<file path="src/rtl/clip_player_if.sv">
`default_nettype none
// ============================================================================
// Module      : clip_player_if
// Description : Sequencer <-> clip player signal bundle (clip select,
//               play request, mute, buzzer drive, busy flag, note index).
// Revision    : 1.0 - initial release
// ============================================================================
interface clip_player_if;
    logic [1:0] clip_sel;
    logic       play_req;
    logic       mute;
    logic       buzz;
    logic       AOUT;
    logic [1:0] note_idx;

    modport master (
        output clip_sel,
        output play_req,
        output mute,
        input  buzz,
        input  AOUT,
        input  note_idx
    );

    modport slave (
        input  clip_sel,
        input  play_req,
        input  mute,
        output buzz,
        output AOUT,
        output note_idx
    );
endinterface
`default_nettype wire

</file>
<file path="src/rtl/clip_player.sv">
`default_nettype none
// ============================================================================
// Module      : clip_player
// Description : Plays a 4-note ROM melody as a square wave on a buzzer;
//               AOUT is low while a clip (plus silent tail) is playing.
// Revision    : 1.0 - initial release
// ============================================================================
module clip_player #(
    parameter int NOTE_CYC   = 20000000,
    parameter int GAP_CYC    = 5000000,
    parameter int HALF_SHIFT = 0
) (
    input  wire logic       CLK,
    input  wire logic       RST_N,
    clip_player_if.slave    bus
);

    localparam logic [24:0] NOTE_LAST = 25'(NOTE_CYC - 1);
    localparam logic [24:0] GAP_LAST  = 25'(GAP_CYC - 1);

    typedef enum logic [1:0] {
        S_IDLE = 2'd0,
        S_PLAY = 2'd1,
        S_GAP  = 2'd2
    } state_t;

    state_t      state_q,    state_d;
    logic        aout_q,     aout_d;
    logic        buzz_q,     buzz_d;
    logic        tgl_q,      tgl_d;
    logic [1:0]  note_idx_q, note_idx_d;
    logic [1:0]  clip_q,     clip_d;
    logic [1:0]  sel_q,      sel_d;
    logic        armed_q,    armed_d;
    logic [24:0] timer_q,    timer_d;
    logic [17:0] tone_q,     tone_d;

    logic        sel_chg;
    logic        trig;
    logic        restart;
    logic [2:0]  cur_code;
    logic [17:0] cur_half;

    function automatic logic [2:0] note_code(input logic [1:0] clip,
                                             input logic [1:0] idx);
        logic [2:0] code;
        case ({clip, idx})
            4'b00_00: code = 3'd1;  4'b00_01: code = 3'd3;
            4'b00_10: code = 3'd5;  4'b00_11: code = 3'd0;
            4'b01_00: code = 3'd3;  4'b01_01: code = 3'd5;
            4'b01_10: code = 3'd7;  4'b01_11: code = 3'd0;
            4'b10_00: code = 3'd2;  4'b10_01: code = 3'd4;
            4'b10_10: code = 3'd6;  4'b10_11: code = 3'd0;
            4'b11_00: code = 3'd5;  4'b11_01: code = 3'd6;
            4'b11_10: code = 3'd7;  default:  code = 3'd7;
        endcase
        return code;
    endfunction

    function automatic logic [17:0] half_of(input logic [2:0] code);
        logic [17:0] base;
        case (code)
            3'd1:    base = 18'd190840;
            3'd2:    base = 18'd170068;
            3'd3:    base = 18'd151515;
            3'd4:    base = 18'd143266;
            3'd5:    base = 18'd127551;
            3'd6:    base = 18'd113636;
            3'd7:    base = 18'd101215;
            default: base = 18'd0;
        endcase
        return base >> HALF_SHIFT;
    endfunction

    // Nothing can trigger until armed, which masks the sel_q=0 reset value.
    assign sel_chg  = (bus.clip_sel != sel_q);
    assign trig     = armed_q & (bus.play_req | sel_chg);
    assign restart  = (state_q == S_IDLE) ? trig : (armed_q & sel_chg);
    assign cur_code = note_code(clip_q, note_idx_q);
    assign cur_half = half_of(cur_code);

    always_comb begin
        state_d    = state_q;
        aout_d     = aout_q;
        tgl_d      = tgl_q;
        note_idx_d = note_idx_q;
        clip_d     = clip_q;
        sel_d      = bus.clip_sel;
        armed_d    = 1'b1;
        timer_d    = timer_q;
        tone_d     = tone_q;

        case (state_q)
            S_PLAY: begin
                if (timer_q == NOTE_LAST) begin
                    timer_d = '0;
                    tone_d  = '0;
                    tgl_d   = 1'b0;
                    if (note_idx_q == 2'd3) begin
                        state_d = S_GAP;
                    end else begin
                        note_idx_d = note_idx_q + 2'd1;
                    end
                end else begin
                    timer_d = timer_q + 25'd1;
                    if (cur_code == 3'd0) begin
                        tgl_d  = 1'b0;
                        tone_d = '0;
                    end else if (tone_q == cur_half - 18'd1) begin
                        tgl_d  = ~tgl_q;
                        tone_d = '0;
                    end else begin
                        tone_d = tone_q + 18'd1;
                    end
                end
            end
            S_GAP: begin
                tgl_d = 1'b0;
                if (timer_q == GAP_LAST) begin
                    state_d = S_IDLE;
                    aout_d  = 1'b1;
                    timer_d = '0;
                end else begin
                    timer_d = timer_q + 25'd1;
                end
            end
            default: begin
                aout_d = 1'b1;
                tgl_d  = 1'b0;
            end
        endcase

        if (restart) begin
            state_d    = S_PLAY;
            clip_d     = bus.clip_sel;
            note_idx_d = 2'd0;
            timer_d    = '0;
            tone_d     = '0;
            tgl_d      = 1'b0;
            aout_d     = 1'b0;
        end

        // Mute only masks the output; tgl keeps its phase underneath.
        buzz_d = tgl_d & ~bus.mute;
    end

    always_ff @(posedge CLK or negedge RST_N) begin
        if (!RST_N) begin
            state_q    <= S_IDLE;
            aout_q     <= 1'b1;
            buzz_q     <= 1'b0;
            tgl_q      <= 1'b0;
            note_idx_q <= 2'd0;
            clip_q     <= 2'd0;
            sel_q      <= 2'd0;
            armed_q    <= 1'b0;
            timer_q    <= '0;
            tone_q     <= '0;
        end else begin
            state_q    <= state_d;
            aout_q     <= aout_d;
            buzz_q     <= buzz_d;
            tgl_q      <= tgl_d;
            note_idx_q <= note_idx_d;
            clip_q     <= clip_d;
            sel_q      <= sel_d;
            armed_q    <= armed_d;
            timer_q    <= timer_d;
            tone_q     <= tone_d;
        end
    end

    assign bus.buzz     = buzz_q;
    assign bus.AOUT     = aout_q;
    assign bus.note_idx = note_idx_q;

endmodule
`default_nettype wire

</file>
<file path="src/flat_wrapper.sv">
// flat-port wrapper written by rule: the top's interface ports become plain ports
module clip_player_flat 
#(
    parameter int NOTE_CYC   = 20000000,
    parameter int GAP_CYC    = 5000000,
    parameter int HALF_SHIFT = 0
)
  (CLK, RST_N, bus_clip_sel, bus_play_req, bus_mute, bus_buzz, bus_AOUT, bus_note_idx);
  clip_player_if bus_i ();
  input  wire logic CLK;
  input  wire logic RST_N;
  input wire logic [$bits(bus_i.clip_sel)-1:0] bus_clip_sel;
  input wire logic [$bits(bus_i.play_req)-1:0] bus_play_req;
  input wire logic [$bits(bus_i.mute)-1:0] bus_mute;
  output wire logic [$bits(bus_i.buzz)-1:0] bus_buzz;
  output wire logic [$bits(bus_i.AOUT)-1:0] bus_AOUT;
  output wire logic [$bits(bus_i.note_idx)-1:0] bus_note_idx;
  assign bus_i.clip_sel = bus_clip_sel;
  assign bus_i.play_req = bus_play_req;
  assign bus_i.mute = bus_mute;
  assign bus_buzz = bus_i.buzz;
  assign bus_AOUT = bus_i.AOUT;
  assign bus_note_idx = bus_i.note_idx;
  clip_player #(.NOTE_CYC(NOTE_CYC), .GAP_CYC(GAP_CYC), .HALF_SHIFT(HALF_SHIFT)) u_core (.CLK(CLK), .RST_N(RST_N), .bus(bus_i));
endmodule
</file>
<file path="config.mk">
export PLATFORM = asap7
export DESIGN_NAME = clip_player_flat
export DESIGN_NICKNAME = d
export VERILOG_FILES = /design/src/rtl/clip_player_if.sv /design/src/rtl/clip_player.sv /design/src/flat_wrapper.sv
export SDC_FILE = /design/constraint.sdc
export NUM_CORES = 1
export LEC_CHECK = 0
export BUFFER_PORTS_ARGS = -buffer_cell BUFx2_ASAP7_75t_R
export CORE_MARGIN = 1.2
export CORE_UTILIZATION = 25
export CORNER = BC
export CTS_BUF_LIST = BUFx8_ASAP7_75t_R BUFx16f_ASAP7_75t_R
export CTS_CLUSTER_DIAMETER = 8
export CTS_CLUSTER_SIZE = 12
export DETAILED_ROUTE_END_ITERATION = 7
export GPL_ROUTABILITY_DRIVEN = 0
export PLACE_DENSITY_LB_ADDON = 0.1
export SYNTH_ARGS = -nofsm -noshare
export SYNTH_HDL_FRONTEND = slang
export SYNTH_SLANG_ARGS = --single-unit
</file>
<file path="constraint.sdc">
# times in ps, capacitances in fF
create_clock -name CLK -period 290 [get_ports CLK]
set_input_delay 29 -clock CLK [delete_from_list [all_inputs] [get_ports CLK]]
set_output_delay 29 -clock CLK [all_outputs]
set_load 10 [all_outputs]
</file>
<file path="asap7_excerpts/config.mk">
# From asap7/config.mk (excerpt)
# The design's config.mk overrides what is set with ?=.
export DONT_USE_CELLS          = *x1p*_ASAP7* *xp*_ASAP7*
export DONT_USE_CELLS          += SDF* ICG*
export IO_PLACER_H             ?= M4
export IO_PLACER_V             ?= M5
export MIN_ROUTING_LAYER       ?= M2
export MIN_CLK_ROUTING_LAYER   ?= M4
export MAX_ROUTING_LAYER       ?= M7
</file>
<file path="asap7_excerpts/tech.lef">
# From asap7/lef/asap7_tech_1x_201209.lef (excerpt)
LAYER M1
  TYPE ROUTING ;
  DIRECTION VERTICAL ;
  PITCH 0.036 ;
  WIDTH 0.018 ;
END M1
LAYER M2
  TYPE ROUTING ;
  DIRECTION HORIZONTAL ;
  WIDTH 0.018 ;
  PITCH 0.045 0.036 ;
END M2
LAYER M3
  TYPE ROUTING ;
  DIRECTION VERTICAL ;
  PITCH 0.036 ;
  WIDTH 0.018 ;
END M3
LAYER M4
  TYPE ROUTING ;
  DIRECTION HORIZONTAL ;
  PITCH 0.048 ;
  WIDTH 0.024 ;
END M4
LAYER M5
  TYPE ROUTING ;
  DIRECTION VERTICAL ;
  PITCH 0.048 ;
  WIDTH 0.024 ;
END M5
LAYER M6
  TYPE ROUTING ;
  DIRECTION HORIZONTAL ;
  PITCH 0.064 ;
  WIDTH 0.032 ;
END M6
LAYER M7
  TYPE ROUTING ;
  DIRECTION VERTICAL ;
  PITCH 0.064 ;
  WIDTH 0.032 ;
  TYPE ROUTING ;
  DIRECTION VERTICAL ;
END M7
# From asap7/lef/asap7sc7p5t_28_R_1x_220121a.lef (excerpt)
SITE asap7sc7p5t
  CLASS CORE ;
  SIZE 0.054 BY 0.270 ;
END asap7sc7p5t
</file>
<file path="asap7_excerpts/setRC.tcl">
# From asap7/setRC.tcl (excerpt)
# Resistance in kohm and capacitance in fF, per um of wire. Final timing uses extracted values instead.
set_layer_rc -layer M2 -resistance 4.62311E-02 -capacitance 1.84542E-01
set_layer_rc -layer M3 -resistance 3.63251E-02 -capacitance 1.53955E-01
set_layer_rc -layer M4 -resistance 2.03083E-02 -capacitance 1.89434E-01
set_layer_rc -layer M5 -resistance 1.93005E-02 -capacitance 1.71593E-01
set_layer_rc -layer M6 -resistance 1.18619E-02 -capacitance 1.76146E-01
set_layer_rc -layer M7 -resistance 1.25311E-02 -capacitance 1.47030E-01
set_wire_rc -signal -resistance 3.23151E-02 -capacitance 1.73323E-01
set_wire_rc -clock -resistance 5.13971E-02 -capacitance 1.44549E-01
</file>
<file path="asap7_excerpts/cells.lib">
/* Parts of the Liberty data used for synthesis and timing (excerpt, values as in the source).
   Cells: for some kinds of gate, the type with the most instances after synthesis of the first run.
   It also covers part of the worst setup path after layout of the first run. Delay tables are given
   for some arcs of that path. Where several tables fit an arc's edges, the slowest sets its delay;
   tables that set no delay on this path are left out. The other tables are samples, cut to their
   first index points. Units and nominal conditions, the same in each file, are given once. Other
   cells, attributes and tables are omitted. */
/* asap7/lib/NLDM/asap7sc7p5t_AO_RVT_FF_nldm_211120.lib.gz */
library (asap7sc7p5t_AO_RVT_FF_nldm_211120) {
  delay_model : table_lookup;
  capacitive_load_unit (1,ff);
  leakage_power_unit : "1pW";
  time_unit : "1ps";
  voltage_unit : "1V";
  input_threshold_pct_fall : 50;
  input_threshold_pct_rise : 50;
  nom_temperature : 0;
  nom_voltage : 0.77;
  output_threshold_pct_fall : 50;
  output_threshold_pct_rise : 50;
  slew_lower_threshold_pct_fall : 10;
  slew_lower_threshold_pct_rise : 10;
  slew_upper_threshold_pct_fall : 90;
  slew_upper_threshold_pct_rise : 90;
  operating_conditions (PVT_0P77V_0C) {
    process : 1;
    temperature : 0;
    voltage : 0.77;
  }
  lu_table_template (delay_template_7x7_x1) {
    variable_1 : input_net_transition;
    variable_2 : total_output_net_capacitance;
  }
  cell (AO221x1_ASAP7_75t_R) {
    area : 0.1458;
    pin (Y) {
      direction : output;
      function : "(A1 * A2) + (B1 * B2) + (C)";
      timing () {
        related_pin : "A2";
        timing_sense : positive_unate;
        timing_type : combinational;
        when : "(A1 * B1 * !B2 * !C)";
        cell_fall (delay_template_7x7_x1) {
          index_1 ("5, 10, 20, 40, 80, 160, 320");
          index_2 ("0.72, 1.44, 2.88, 5.76, 11.52, 23.04, 46.08");
          values ( \
            "21.0933, 23.6517, 27.9157, 35.3164, 49.0035, 75.7447, 129.001", \
            "22.137, 24.7101, 28.9707, 36.3736, 50.0616, 76.8032, 130.061", \
            "23.9489, 26.5192, 30.7742, 38.1771, 51.867, 78.6031, 131.856", \
            "26.7711, 29.3771, 33.7197, 41.1648, 54.886, 81.6487, 134.89", \
            "30.9819, 33.7368, 38.1696, 45.7578, 59.5989, 86.4039, 139.685", \
            "37.1949, 40.1259, 44.7884, 52.5769, 66.5494, 93.4264, 146.737", \
            "46.2832, 49.5504, 54.7185, 62.9216, 77.1772, 104.123, 157.52" \
          );
        }
      }
    }
    pin (A1) {
      direction : input;
      capacitance : 0.524398;
    }
    pin (A2) {
      direction : input;
      capacitance : 0.490212;
    }
    pin (B1) {
      direction : input;
      capacitance : 0.570435;
    }
    pin (B2) {
      direction : input;
      capacitance : 0.537586;
    }
    pin (C) {
      direction : input;
      capacitance : 0.534412;
    }
  }
}
/* asap7/lib/NLDM/asap7sc7p5t_INVBUF_RVT_FF_nldm_220122.lib.gz */
library (asap7sc7p5t_INVBUF_RVT_FF_nldm_211120) {
  lu_table_template (delay_template_7x7_x1) {
    variable_1 : input_net_transition;
    variable_2 : total_output_net_capacitance;
  }
  cell (BUFx3_ASAP7_75t_R) {
    area : 0.08748;
    pin (Y) {
      direction : output;
      function : "A";
      timing () {
        related_pin : "A";
        timing_sense : positive_unate;
        timing_type : combinational;
        cell_fall (delay_template_7x7_x1) {
          index_1 ("5, 10, 20, 40, 80, 160, 320");
          index_2 ("1.44, 2.88, 5.76, 11.52, 23.04, 46.08, 92.16");
          values ( \
            "12.1753, 13.7857, 16.5021, 21.2998, 30.376, 48.2728, 83.9723", \
            "13.7892, 15.4008, 18.1104, 22.91, 31.9999, 49.9048, 85.5989", \
            "16.8735, 18.4813, 21.196, 26.0084, 35.091, 52.977, 88.6855", \
            "21.4569, 23.1935, 26.0286, 30.9357, 40.0614, 57.9568, 93.6266", \
            "27.9178, 29.7985, 32.795, 37.8172, 47.0131, 64.9496, 100.498", \
            "36.7644, 38.8452, 42.1467, 47.4446, 56.6964, 74.5096, 110.114", \
            "49.6091, 51.953, 55.6697, 61.3955, 71.0156, 88.8578, 124.479" \
          );
        }
      }
    }
    pin (A) {
      direction : input;
      capacitance : 0.693513;
    }
  }
}
/* asap7/lib/NLDM/asap7sc7p5t_SIMPLE_RVT_FF_nldm_211120.lib.gz */
library (asap7sc7p5t_SIMPLE_RVT_FF_nldm_250407) {
  lu_table_template (delay_template_7x7) {
    variable_1 : input_net_transition;
    variable_2 : total_output_net_capacitance;
  }
  cell (AND3x1_ASAP7_75t_R) {
    area : 0.08748;
    cell_leakage_power : 64.4823;
    leakage_power () {
      value : 64.4823;
    }
    pin (Y) {
      direction : output;
      function : "(A * B * C)";
    }
    pin (A) {
      direction : input;
      capacitance : 0.653322;
    }
    pin (B) {
      direction : input;
      capacitance : 0.612447;
    }
    pin (C) {
      direction : input;
      capacitance : 0.645417;
    }
  }
  cell (NAND2x1_ASAP7_75t_R) {
    area : 0.08748;
    cell_leakage_power : 73.0228;
    leakage_power () {
      value : 73.0228;
    }
    pin (Y) {
      direction : output;
      function : "(!A) + (!B)";
    }
    pin (A) {
      direction : input;
      capacitance : 1.07898;
    }
    pin (B) {
      direction : input;
      capacitance : 1.08055;
    }
  }
  cell (OR2x2_ASAP7_75t_R) {
    area : 0.08748;
    pin (Y) {
      direction : output;
      function : "(A) + (B)";
      timing () {
        related_pin : "A";
        timing_sense : positive_unate;
        timing_type : combinational;
        cell_fall (delay_template_7x7) {
          index_1 ("5, 10, 20, 40, 80, 160, 320");
          index_2 ("1.44, 2.88, 5.76, 11.52, 23.04, 46.08, 92.16");
          values ( \
            "16.6202, 19.0773, 23.1727, 30.3887, 44.0183, 70.8838, 124.417", \
            "17.8061, 20.2612, 24.362, 31.584, 45.2245, 72.0898, 125.627", \
            "20.041, 22.4971, 26.5933, 33.8285, 47.4623, 74.31, 127.844", \
            "23.4809, 26.0188, 30.2268, 37.5396, 51.2088, 78.0433, 131.603", \
            "28.4383, 31.1127, 35.4661, 42.9243, 56.6673, 83.543, 137.121", \
            "35.5634, 38.444, 43.0284, 50.6756, 64.5327, 91.4871, 145.055", \
            "45.8059, 49.0244, 54.0396, 62.037, 76.1454, 103.123, 156.634" \
          );
        }
      }
    }
    pin (A) {
      direction : input;
      capacitance : 0.574119;
    }
    pin (B) {
      direction : input;
      capacitance : 0.572042;
    }
  }
  cell (OR3x1_ASAP7_75t_R) {
    area : 0.08748;
    cell_leakage_power : 72.8067;
    leakage_power () {
      value : 72.8067;
    }
    pin (Y) {
      direction : output;
      function : "(A) + (B) + (C)";
    }
    pin (A) {
      direction : input;
      capacitance : 0.653695;
    }
    pin (B) {
      direction : input;
      capacitance : 0.613187;
    }
    pin (C) {
      direction : input;
      capacitance : 0.646268;
    }
  }
}
/* asap7/lib/NLDM/asap7sc7p5t_SEQ_RVT_FF_nldm_220123.lib */
library (asap7sc7p5t_SEQ_RVT_FF_nldm_220123) {
  power_lut_template (passive_power_template_7x1) {
    variable_1 : input_transition_time;
  }
  cell (DFFASRHQNx1_ASAP7_75t_R) {
    area : 0.37908;
    leakage_power () {
      value : 190.671;
    }
    pin (QN) {
      direction : output;
      function : "IQN";
    }
    pin (CLK) {
      direction : input;
      capacitance : 0.503152;
      internal_power () {
        when : "(!D * !RESETN * !SETN * !QN)";
        rise_power (passive_power_template_7x1) {
          index_1 ("5, 10");
          values ( \
            "0.3345, 0.32966" \
          );
        }
      }
    }
    pin (D) {
      direction : input;
      capacitance : 0.623429;
    }
    pin (RESETN) {
      direction : input;
      capacitance : 0.802909;
    }
    pin (SETN) {
      direction : input;
      capacitance : 1.16446;
    }
    ff (IQN,IQNN) {
      clear : "!SETN";
      clocked_on : "CLK";
      next_state : "!D";
      preset : "!RESETN";
    }
  }
}
</file>
### Use of the excerpt's cells after synthesis of the first run

Instances and area
* DFFASRHQNx1: count 55, total area 20.849 µm²
* AND3x1: count 49, total area 4.287 µm²
* NAND2x1: count 31, total area 2.712 µm²
* OR3x1: count 30, total area 2.624 µm²
* OR2x2: count 17, total area 1.487 µm²
* BUFx3: count 13, total area 1.137 µm²
* AO221x1: count 4, total area 0.583 µm²
* types not in the excerpt (36): count 242, total area 25.325 µm²
* total: count 441, total area 59.005 µm²

### Worst setup path after layout of the first run, arc by arc

With extracted wires. A load is pins plus wire; the timer also models wire resistance, so a delay can differ from the table's value at that load.

* kind: register to register
* clock arrival at the launching flip-flop: 37.8 ps

Arcs
* DFFASRHQNx1: pins CLK->QN, transitions rise->fall, input wire delay 0.0 ps, slew at the input 15.8 ps, fanout 2, load 3.34 fF, arc delay 51.4 ps
* BUFx6f: pins A->Y, transitions fall->fall, input wire delay 0.1 ps, slew at the input 29.7 ps, fanout 34, load 29.91 fF, arc delay 25.8 ps
* OR2x2: pins A->Y, transitions fall->fall, input wire delay 9.4 ps, slew at the input 43.2 ps, fanout 3, load 3.24 fF, arc delay 26.8 ps
* AO21x1: pins B->Y, transitions fall->fall, input wire delay 0.4 ps, slew at the input 13.5 ps, fanout 1, load 0.68 fF, arc delay 16.7 ps
* OA211x2: pins C->Y, transitions fall->fall, input wire delay 0.1 ps, slew at the input 7.4 ps, fanout 1, load 0.63 fF, arc delay 26.2 ps
* AO221x1: pins A2->Y, transitions fall->fall, input wire delay 0.1 ps, slew at the input 9.1 ps, fanout 2, load 2.14 fF, arc delay 26.5 ps
* AO21x1: pins B->Y, transitions fall->fall, input wire delay 0.2 ps, slew at the input 16.2 ps, fanout 1, load 0.61 fF, arc delay 17.1 ps
* OR5x1: pins B->Y, transitions fall->fall, input wire delay 0.0 ps, slew at the input 6.7 ps, fanout 1, load 0.92 fF, arc delay 28.8 ps
* BUFx3: pins A->Y, transitions fall->fall, input wire delay 0.1 ps, slew at the input 12.3 ps, fanout 18, load 15.60 fF, arc delay 24.4 ps
* AND2x2: pins B->Y, transitions fall->fall, input wire delay 3.0 ps, slew at the input 33.2 ps, fanout 1, load 0.90 fF, arc delay 21.1 ps

* arrival time: 316.0 ps
* required time: 324.9 ps
* slack: 9.0 ps

==> summary by stage, run 1 <==
Status
The run finished with clean final reports.

Floorplan
The die is 17.8 um wide. The number of ports placed on the die boundary is 10. The floorplan step set the die height to 17.8 um.

The initial cell density of the core is 25.5%. The number of core rows is 56. The floorplan step defined a die boundary enclosing 315 um2. The region available for standard cell placement spans 231 um2.

Synthesis
By area the synthesized netlist is led by DFFASRHQNx1_ASAP7_75t_R, AND3x1_ASAP7_75t_R, NAND2x1_ASAP7_75t_R. In this run the cell area of the synthesized design comes to 59.0 um2. The total of warnings raised by yosys is 1. Counting flops with an async set or reset pin after synthesis yields a share of 100%. The top cell type by total area after synthesis is DFFASRHQNx1_ASAP7_75t_R. The area share of the largest cell type after synthesis is 35.3%. The most instantiated flip-flop cell in the synthesis netlist is DFFASRHQNx1_ASAP7_75t_R.

The share of synthesized area occupied by flip-flops and latches is 35.3%. The cell count after synthesis came out at 441. A synthesized cell averages 0.134 um2. By count the netlist is led by DFFASRHQNx1_ASAP7_75t_R, AND3x1_ASAP7_75t_R, NAND2x1_ASAP7_75t_R, OR3x1_ASAP7_75t_R, INVx1_ASAP7_75t_R. In the post-synthesis netlist, the cell with the most instances is DFFASRHQNx1_ASAP7_75t_R.

The register bit count reported by yosys is 55. In this run, distinct cell masters in the synthesized netlist total 43.

Routing
The count of vias placed by the detailed router is 4454. The aggregate routed wire length is 1420 um. Before antenna repair, the detailed router went through 3 iterations. The vias per cell is 7.07. In the routed design, unresolved DRC markers number 0. The count of nets left with antenna violations after detail routing is 0. The starting DRC count in detailed routing is 150. The average detailed-routed wire length per instance is 2.26 um.

Placed design
The count of buffers from port buffering is 9. The standard cell area after detailed placement is 65.6 um2. The total half-perimeter wirelength after legalization and detailed placement is 1040 um.

Critical path
The flop-to-flop setup slack is 9 ps. The worst flop-to-flop path endpoint is u_core.tone_q[0]. The kind of launch point of the worst setup path is a register. The launching point of the worst reg2reg path is u_core.bus.note_idx[1]. Counting cells, the worst reg-to-reg path comes to 9. STA classifies the critical path endpoint as a register. The critical path is of the reg -> reg type.

At the worst endpoint, the required time is 325 ps. Along the worst path, the maximum fanout reaches 34. Data on the critical path arrives at its endpoint at 316 ps.

Cells and area
The total inserted antenna cells is 0. The number of fill cells is 1093. The multi-input combinational cell area is 34.0 um2.

Relative to the synthesized area, the layout overhead comes to 13.8%. Summing all non-filler instances in the final layout gives an area of 67.2 um2. The proportion of layout cells with a drive suffix above 1 is 27.4%. Registers take 20.8 um2.

The number of nets in the layout is 523.

Clocking
In this run the number of H-tree levels came out at 2. After clock tree synthesis, the clock-pin slew on the worst setup and hold paths is 18 ps. In this run the deepest clock path goes through 2 buffers. TritonCTS built the clock tree.

Clock tree synthesis found a total of 55 sinks. The total clock buffers created by CTS is 5. CTS placed an instance of BUFx8_ASAP7_75t_R at the clock tree root. The clock reaches the later pin of the worst-skew pair after 40 ps. The total of cells resized after clock tree synthesis is 0.

Global route
The global-route M2 utilization is 13.3%. The M3 demand-to-capacity share in global routing is 11.2%. The first-pass GRT wire length is 2250 um. The number of global-route vias before repair is 4175.

The residual overflow from global routing is 0. The layer with the highest usage is M2. The maximum number of pins on one net before global-route repair is 37.

The global routing usage summed across all routing layers is 5.46%. The M4 usage in global routing is 0.929%.

Timing
The count of final hold-check violations is 0. Headroom to the max-slew limit came out at 73.4%. The worst path needs 281 ps of the cycle, external delays included. The worst path uses 96.9% of the clock period. Setup repair after global routing left no endpoint under its margin. For the final database, setup skew stands at 3.81 ps. For the final routed database, the setup TNS stands at 0 ps. Setup violations remaining at the end of the flow were counted as 0. For the pin with the worst max-slew slack, the measured transition is 85.3 ps. The highest clock rate is 3560 MHz. The final max-slew violation count is 0.

Hold path
The start point of the worst min-delay path is bus_mute. The worst hold path belongs to the class in -> reg. The worst hold path was traced through 3 stages. The worst min-delay path endpoint is u_core.bus.buzz.

Power and ir drop
The reported leakage power is 0.0364 uW. The worst supply voltage drop on vdd is 0.00257 V. The areal power density over the cells is 8440 nW/um2.

Run
The number of violations of the max-capacitance limit is 0.
## sequential cells by signal, summed over array words and instances, names as in the netlist
signal and flops:
u_core.bus.AOUT 1, u_core.tone_q 18, u_core.tgl_q 1, u_core.clip_q 2
u_core.bus.note_idx 2, u_core.timer_q 25, u_core.state_q 2, u_core.sel_q 2
u_core.bus.buzz 1, u_core.armed_q 1
## stage by stage
stage,hold WS [ps],setup WS [ps],power (uW),util [%],cells
2_1_floorplan,3.21,8.06,347,-,496
3_3_place_gp,32.9,17.7,379,28.4,616
3_5_place_dp,33.0,15.9,379,28.4,616
4_1_cts,0.402,12.6,574,29.0,628
5_1_grt,2.06,1.16,589,29.1,630
6_report,2.05,8.95,567,29.1,630
## worst max-delay path, cell delays in order (launching register included)
cell and delay, ps:
DFFASRHQNx1_ASAP7_75t_R 51, BUFx6f_ASAP7_75t_R 26, OR2x2_ASAP7_75t_R 27, AO21x1_ASAP7_75t_R 17
OA211x2_ASAP7_75t_R 26, AO221x1_ASAP7_75t_R 27, AO21x1_ASAP7_75t_R 17, OR5x1_ASAP7_75t_R 29
BUFx3_ASAP7_75t_R 24, AND2x2_ASAP7_75t_R 21
## cell type report
cell class / instances / area share, %
timing repair buffer: 46 / 6.10
sequential: 55 / 31.0
inverter: 29 / 1.98
clock buffer: 5 / 1.30
clock inverter: 3 / 0.391
tie: 56 / 3.65
tap: 112 / 4.86
multi-input combinational: 324 / 50.7
## cells by family (layout without fill, tap and decap cells)
group / count (synthesis) / after routing / share of synthesized area, %
buffers and inverters: 61 / 83 / 6.92
adders and majority gates: 1 / 1 / 0.222
DFF: 55 / 55 / 35.3
and+or+nand+nor: 214 / 214 / 34.0
other: 1 / 56 / 0.0741
xor gates and xnor gates: 20 / 20 / 5.46
AOI/OAI and AO/OA: 89 / 89 / 18.0
## report_power, final
group	switching, uW	total, uW	internal, uW
clock	107	192	85.5
sequential	12.0	196	184
combinational	99.5	179	79.4
total	218	567	349
## routing by layer
| layer | share of wire, % | wire (um) | up-vias |
|---|---|---|---|
| M1 | - | - | 1669 |
| M2 | 45 | 635 | 2632 |
| M3 | 51 | 719 | 140 |
| M4 | 3.3 | 47 | 13 |
| M5 | 1.3 | 19 | 0 |
| M6 | 0 | 0 | 0 |
| M7 | 0 | 0 | - |
## timing repair
| item | in CTS | in global routing |
|---|---|---|
| hold endpoints to repair | 4 | 2 |
| hold buffers | 4 | 2 |
| setup buffers | 0 | 0 |
## worst max path at each step
| stage | start | endpoint | slack [ps] | cells past startpoint |
|---|---|---|---|---|
| floorplan | u_core.tone_q[4] | u_core.tone_q[17] | 8 | 7 |
| global placement | u_core.bus.note_idx[1] | u_core.tone_q[0] | 18 | 9 |
| detailed placement | u_core.bus.note_idx[1] | u_core.tone_q[0] | 16 | 9 |
| CTS | u_core.bus.note_idx[1] | u_core.tone_q[0] | 13 | 9 |
| global route | u_core.bus.note_idx[1] | u_core.tone_q[0] | 1 | 9 |
| finish | u_core.bus.note_idx[1] | u_core.tone_q[0] | 9 | 9 |
## layout by cell type (no fill, tap or decap), types with 2 or more instances in the layout
cell type / netlist / routed
BUFx8_ASAP7_75t_R: 0 / 5
AOI21x1_ASAP7_75t_R: 6 / 6
BUFx2_ASAP7_75t_R: 15 / 15
NAND3x1_ASAP7_75t_R: 5 / 5
AND5x1_ASAP7_75t_R: 3 / 3
OR3x1_ASAP7_75t_R: 30 / 30
OA211x2_ASAP7_75t_R: 8 / 8
NOR2x1_ASAP7_75t_R: 12 / 12
OAI22x1_ASAP7_75t_R: 2 / 2
XNOR2x2_ASAP7_75t_R: 11 / 11
AOI211x1_ASAP7_75t_R: 4 / 4
INVx5_ASAP7_75t_R: 0 / 2
TIEHIx1_ASAP7_75t_R: 1 / 56
NOR3x1_ASAP7_75t_R: 2 / 2
OAI21x1_ASAP7_75t_R: 21 / 21
AOI221x1_ASAP7_75t_R: 2 / 2
NAND2x1_ASAP7_75t_R: 31 / 31
AO21x1_ASAP7_75t_R: 20 / 20
AO32x1_ASAP7_75t_R: 2 / 2
BUFx3_ASAP7_75t_R: 13 / 26
AO221x1_ASAP7_75t_R: 4 / 4
DFFASRHQNx1_ASAP7_75t_R: 55 / 55
AND3x1_ASAP7_75t_R: 49 / 49
OR2x2_ASAP7_75t_R: 17 / 17
AND4x1_ASAP7_75t_R: 18 / 18
OR5x1_ASAP7_75t_R: 6 / 6
BUFx6f_ASAP7_75t_R: 2 / 5
OA21x2_ASAP7_75t_R: 12 / 12
INVx1_ASAP7_75t_R: 26 / 26
AND2x2_ASAP7_75t_R: 22 / 22
OR4x1_ASAP7_75t_R: 18 / 18
INVx2_ASAP7_75t_R: 2 / 3
AO22x1_ASAP7_75t_R: 2 / 2
XOR2x2_ASAP7_75t_R: 8 / 8
No activity file was read; power rests on OpenSTA's default activity.
==> inputs of run 2 (changes only) <==
--- a/config.mk
+++ b/config.mk
@@ -5,9 +5,9 @@
 export SDC_FILE = /design/constraint.sdc
 export NUM_CORES = 1
 export LEC_CHECK = 0
-export BUFFER_PORTS_ARGS = -buffer_cell BUFx2_ASAP7_75t_R
+export BUFFER_PORTS_ARGS = -buffer_cell BUFx4_ASAP7_75t_R
 export CORE_MARGIN = 1.2
-export CORE_UTILIZATION = 25
+export CORE_UTILIZATION = 47
 export CORNER = BC
 export CTS_BUF_LIST = BUFx8_ASAP7_75t_R BUFx16f_ASAP7_75t_R
 export CTS_CLUSTER_DIAMETER = 8
@@ -15,6 +15,7 @@
 export DETAILED_ROUTE_END_ITERATION = 7
 export GPL_ROUTABILITY_DRIVEN = 0
 export PLACE_DENSITY_LB_ADDON = 0.1
+export SLEW_MARGIN = 40
 export SYNTH_ARGS = -nofsm -noshare
 export SYNTH_HDL_FRONTEND = slang
 export SYNTH_SLANG_ARGS = --single-unit
==> summary by stage, run 2 (synthesized netlist as in run 1, its figures left out) <==
Critical path
Traced cell by cell, the critical path runs through BUFx6f > NOR2x1 > NAND2x1 > AO21x1 > AND2x2 > OA222x2 > OR4x1 > OR5x1 > BUFx3 > AND2x2. The flop-to-flop setup slack is 12 ps. The maximum single-stage delay on the critical path is 50 ps. The number of cells traversed by the worst register-to-register path is 10. The start point of the critical path is u_core.bus.note_idx[0]. The worst setup path is launched from a register. The critical path in this run is classified as reg -> reg. The endpoint kind of the worst setup timing path is a register.

The largest individual stage delay along the critical path comes from the cell DFFASRHQNx1_ASAP7_75t_R. The critical path runs through a total of 10 cells. The critical path buffer and inverter count is 2. The destination of the critical timing path is u_core.tone_q[0]. Of all nets on the critical path, the largest fanout is 18. The endpoint identified for the worst register-to-register timing path is u_core.tone_q[0].

Grouping stages by cell kind, the critical path spends the most delay in simple AND/OR/NAND/NOR gates. The startpoint identified for the worst register-to-register timing path is u_core.bus.note_idx[0]. The required time at the endpoint of the critical path is 326 ps. By instance count, the cell type seen most on the critical path is AND2x2_ASAP7_75t_R.

The arrival time at the worst endpoint is 313 ps.

Timing
The minimum clock period is 278 ps. The worst-case clock skew is 3.42 ps. The ratio of final minimum period to clock period is 95.7%. Summed over all failing endpoints, the final setup total negative slack is 0 ps. Setup violations remaining at the end of the flow were counted as 0.

Setup repair after global routing left no endpoint under its margin. For the pin with the worst max-slew slack, the measured transition is 114 ps. The relative slew slack is 64.4%. The count of final hold-check violations is 0.

The highest clock rate is 3600 MHz. The final max-slew violation count is 0.

Floorplan
The initial cell density of the core is 49.1%. The number of core rows is 40. The area of the core is 120 um2.

The die covers 185 um2. In this run the count of I/O pins placed on the die edge is 10. The die height is 13.6 um. The die is 13.6 um wide.

Hold path
The min-delay analysis places its worst path in the category in -> async.

Cells and area
The count of cells in the finished layout, fillers not included, comes to 592. Leaving out fill and tap cells, the most frequent cell in the layout is TIEHIx1_ASAP7_75t_R. The register with the most flip-flops in the layout has 25 of them. The largest registers in the layout are u_core.timer_q x25, u_core.tone_q x18. The register ranked first by flip-flop count is u_core.timer_q. The total inserted antenna cells is 0.

In the layout the commonest cells are TIEHIx1_ASAP7_75t_R, DFFASRHQNx1_ASAP7_75t_R, AND3x1_ASAP7_75t_R. In the final design database the tool counted 517 nets. The area overhead of the layout relative to synthesis is 12.2%. The proportion of layout cells with a drive suffix above 1 is 26.6%. The number of fill cells is 645.

Power and ir drop
The post-layout total power is 562 uW. The reported leakage power is 0.0364 uW. In this run the power density over the cells is 8490 nW/um2.

The worst-case IR drop observed on VDD is 0.00555 V.

Clocking
The clock transition at the registers of the reported paths is 16 ps. CTS placed an instance of BUFx8_ASAP7_75t_R at the clock tree root. Counting the buffers created by CTS gives 5. At the later pin of the worst-skew pair, clock insertion delay measures 40 ps.

The clock passes through at most 2 buffers. In this run, post-CTS repair resized a total of 0 instances. The clock drives 55 sinks. The H-tree generated during clock tree synthesis spans 2 levels. The TritonCTS clock tree is built.

Global route
The maximum number of pins on one net before global-route repair is 56. The first global-routing pass estimated 1970 um of wire. The global routing usage summed across all routing layers is 8.31%. The residual overflow from global routing is 0. The number of global-route vias before repair came to 3929.

Placed design
The wire-length estimate of the detail-placed layout is 875 um. Buffers placed on the I/O ports in this run total 9. Including well taps, the total number of placed cells is 579.

Run
The number of violations of the max-capacitance limit is 0.

Status
The run finished with clean final reports.

Routing
In the routed design, unresolved DRC markers number 0. The detail route stage leaves a number of antenna-violating nets equal to 0. The iteration count of the initial detailed-routing pass is 4. After detailed routing, the total wire length is 1220 um. The starting DRC count in detailed routing is 104.

The average detailed-routed wire length per instance is 2.06 um. Across all layers, the routed design uses 4398 vias. The vias per cell is 7.43.
## run 2: worst min-delay path by stage
stage	slack (ps)	depth (start not counted)	endpoint
global route	5	2	u_core.sel_q[0]
global placement	37	1	u_core.sel_q[1]
finish	6	1	u_core.tgl_q
CTS	5	1	u_core.tone_q[6]
detailed placement	38	1	u_core.sel_q[0]
floorplan	3	0	u_core.bus.AOUT
## run 2: layout make-up
type / instances / area [um2] / share of cell area [%]
Inverter: 29 / 1.33 / 2.00
Tie cell: 56 / 2.45 / 3.70
Tap cell: 80 / 2.33 / 3.53
Sequential cell: 55 / 20.8 / 31.5
Timing Repair Buffer: 40 / 3.82 / 5.77
Clock inverter: 3 / 0.496 / 0.749
Multi-Input combinational cell: 324 / 34.0 / 51.4
Clock buffer: 5 / 0.875 / 1.32
## run 2: repair_timing
action                     in CTS  in global routing
hold buffers                    3                  0
setup endpoints to repair       0                 18
hold endpoints to repair        3                  0
setup buffers                   0                  2
## run 2: power breakdown
part           total (uW)  switching (uW)  internal, uW
sequential            194            10.0           184
clock                 191             105          86.1
combinational         177            98.6          77.9
## run 2: stage by stage
step                      instance area [um2]  hold WS [ps]  worst slack [ps]  utilization, %
after detailed placement                 64.4          37.5              6.50            53.6
after global placement                   64.4          37.3              9.03            53.6
after floorplan                          61.4          3.21              8.06               -
after CTS                                65.9          4.73              4.30            54.9
final                                    66.2          5.55              12.4            55.1
after global routing                     66.2          5.28              5.99            55.1
## run 2: layer usage
layer	wire length (um)	global-route usage, %
M5	13	1.33
M7	0	0
M6	0	0
M3	564	15.4
M4	121	2.45
M2	520	21.6
==> inputs of run 3 (changes only) <==
--- a/config.mk
+++ b/config.mk
@@ -14,7 +14,7 @@
 export CTS_CLUSTER_SIZE = 12
 export DETAILED_ROUTE_END_ITERATION = 7
 export GPL_ROUTABILITY_DRIVEN = 0
-export PLACE_DENSITY_LB_ADDON = 0.1
+export PLACE_DENSITY = 0.67
 export SLEW_MARGIN = 40
 export SYNTH_ARGS = -nofsm -noshare
 export SYNTH_HDL_FRONTEND = slang
==> summary by stage, run 3 (synthesized netlist as in run 1, its figures left out) <==
Status
The run finished with clean final reports.

Cells and area
The largest registers in the layout are u_core.timer_q x25, u_core.tone_q x18. The library cells used most frequently in the layout, excluding fill and tap cells, are TIEHIx1_ASAP7_75t_R, DFFASRHQNx1_ASAP7_75t_R, AND3x1_ASAP7_75t_R. The number of flip-flops in the largest register is 25. Fill cells in the final layout number 633.

Counting flops per register, the top entry is u_core.timer_q. In the final layout, the share of cells above drive strength 1 is 26.6%. The final layout contains 517 nets. The library cell used most frequently in the layout, excluding fill and tap cells, is TIEHIx1_ASAP7_75t_R. The final design instance area without fill is 66.1 um2.

The final core utilization is 55.1%. The area overhead of the layout relative to synthesis is 12.1%. The total inserted antenna cells is 0.

Timing
Setup repair after global routing left no endpoint under its margin. The relative slew slack is 64.3%. The number of setup violations in the final report is 0. The minimum clock period is 282 ps. Dividing the final minimum period by the clock period gives 97.4%. Static timing analysis puts the maximum clock frequency at 3540 MHz.

Summed over all failing endpoints, the final setup total negative slack is 0 ps. The worst hold slack is 5.24 ps. Clock skew on the completed layout was measured at 4.41 ps. The count of final hold-check violations is 0. The final max-slew violation count is 0. At the pin with the least slew margin, the transition time is 114 ps.

Critical path
STA classifies the critical path startpoint as a register. The required time at the endpoint of the critical path is 324 ps. STA classifies the critical path endpoint as a register. The maximum single-stage delay on the critical path is 49 ps. The maximum net fanout on the critical path is 25. The classification of the worst setup path is reg -> reg. The arrival time at the worst endpoint is 316 ps. Counting stages on the worst path, the most repeated cell is BUFx6f_ASAP7_75t_R. The signal on the critical path passes through BUFx6f > NOR2x1 > NAND2x1 > AO21x1 > AND2x2 > OA222x2 > OR4x1 > OR5x1 > BUFx6f > AND4x1. Among all stages on the critical path, the largest delay is contributed by DFFASRHQNx1_ASAP7_75t_R.

Power and ir drop
Summing internal, switching and leakage power gives 567 uW. The areal power density over the cells is 8570 nW/um2. The reported leakage power is 0.0368 uW.

VDD sags by at most 0.00464 V.

Global route
In the global route stage, overall resource usage came out at 8.02%. The number of global-route vias before repair is 4015. Summed over all layers, the global routing overflow is 0. The maximum number of pins on one net before global-route repair is 56.

The first global-routing pass estimated 1950 um of wire.

Placed design
Summing all placed instances gives a cell area of 64.7 um2. During placement, the flow inserted port buffers numbering 9. Detailed placement ended at an HPWL of 862 um.

Clocking
The number of buffers on the longest clock path is 2. The clock network latency to the later pin of the worst-skew pair is 40 ps. After clock tree synthesis, the clock-pin slew on the worst setup and hold paths is 17 ps. TritonCTS created 5 clock buffers. TritonCTS built the clock tree. The clock tree synthesis step divided the H-tree into 2 levels. The buffer cell driving the clock tree root is BUFx8_ASAP7_75t_R. The clock drives 55 sinks.

Routing
The detail route stage leaves a number of antenna-violating nets equal to 0. In this run, the number of DRC markers left after iteration 0 of detailed routing was 103. Wire segments on M4 add up to 92 um in the final route. Across all layers, the routed design uses 4421 vias. The vias per cell is 7.47. For this block, wires on M2 add up to 436 um. The post-detailed-route DRC marker count is 0. For this block, the routed nets add up to 1190 um of wire. The routed design uses 642 um of M3 wire. The iteration count of the initial detailed-routing pass is 4. After detailed routing, the average wire length per cell comes to 2.02 um.

Floorplan
The floorplan step set the die width to 13.6 um. The initial cell density of the core is 49.1%. The area of the core is 120 um2.

The number of core rows is 40. The floorplan step set the die height to 13.6 um. In this run the count of I/O pins placed on the die edge is 10. The total die area is 185 um2.

Run
The number of violations of the max-capacitance limit is 0.

Hold path
The class of the tightest hold or removal check is in -> reg.
## run 3: changes by cell type in the layout (fill, tap and decap cells not counted)
cell                      previous run  this run
BUFx3_ASAP7_75t_R                   24        22
BUFx6f_ASAP7_75t_R                   4         6
BUFx8_ASAP7_75t_R                    5         6
CKINVDCx6p67_ASAP7_75t_R             1         0
INVx2_ASAP7_75t_R                    3         2
INVx3_ASAP7_75t_R                    1         2
INVx4_ASAP7_75t_R                    1         0
INVx5_ASAP7_75t_R                    0         1
## run 3: worst max-delay path: cells and delay by family, from the launching register on
kind	cells	cell delay (ps)
buffers and inverters	2	46
flip-flops	1	49
AND/OR/NAND/NOR	6	132
AO/OA/AOI/OAI	2	40
## run 3: what timing repair did
action | in CTS | in global routing
endpoints found under the hold margin | 3 | 0
resized for setup | 0 | 0
setup buffers | 0 | 0
hold buffers | 3 | 0
## run 3: layout make-up
type,count,area (um2),share of cell area [%]
clock buffer,6,1.05,1.59
clock inverter,2,0.175,0.264
inverter,29,1.33,2.01
multi-input combinational,324,34.0,51.4
sequential,55,20.8,31.5
tap,80,2.33,3.53
tie,56,2.45,3.70
timing repair buffer,40,3.94,5.95
## run 3: layer usage
layer	GRT usage, %	share of wire (%)	vias up
M1	-	-	1658
M2	18.0	37	2476
M3	17.7	54	269
M4	1.51	7.7	18
M5	1.56	1.9	0
M6	0	0	0
M7	0	0	-
## run 3: report_power, final
group | leakage, uW | internal [uW] | total (uW) | switching, uW
Combinational | 0.0300 | 78.0 | 176 | 98.1
Sequential | 0.00567 | 184 | 194 | 10.0
Clock | 0.00104 | 98.7 | 197 | 98.1
Total | 0.0368 | 361 | 567 | 206
## run 3: per-stage QoR
stage | cells | setup slack, ps
CTS | 592 | 14.3
floorplan | 496 | 8.06
global placement | 581 | 18.0
global route | 592 | 5.84
detailed placement | 581 | 17.8
finish | 592 | 7.66
## run 3: final timing paths
kind	endpoint	slack, ps	depth (start not counted)	start
hold reg to reg	u_core.timer_q[24]	47	1	u_core.timer_q[24]
hold / removal	u_core.sel_q[1]	5	2	bus_clip_sel[1]
min in group asynchronous	u_core.timer_q[13]	6	1	RST_N
max in group asynchronous	u_core.bus.AOUT	230	1	RST_N
setup / recovery	u_core.tone_q[13]	8	10	u_core.bus.note_idx[0]
setup reg to reg	u_core.tone_q[13]	8	10	u_core.bus.note_idx[0]
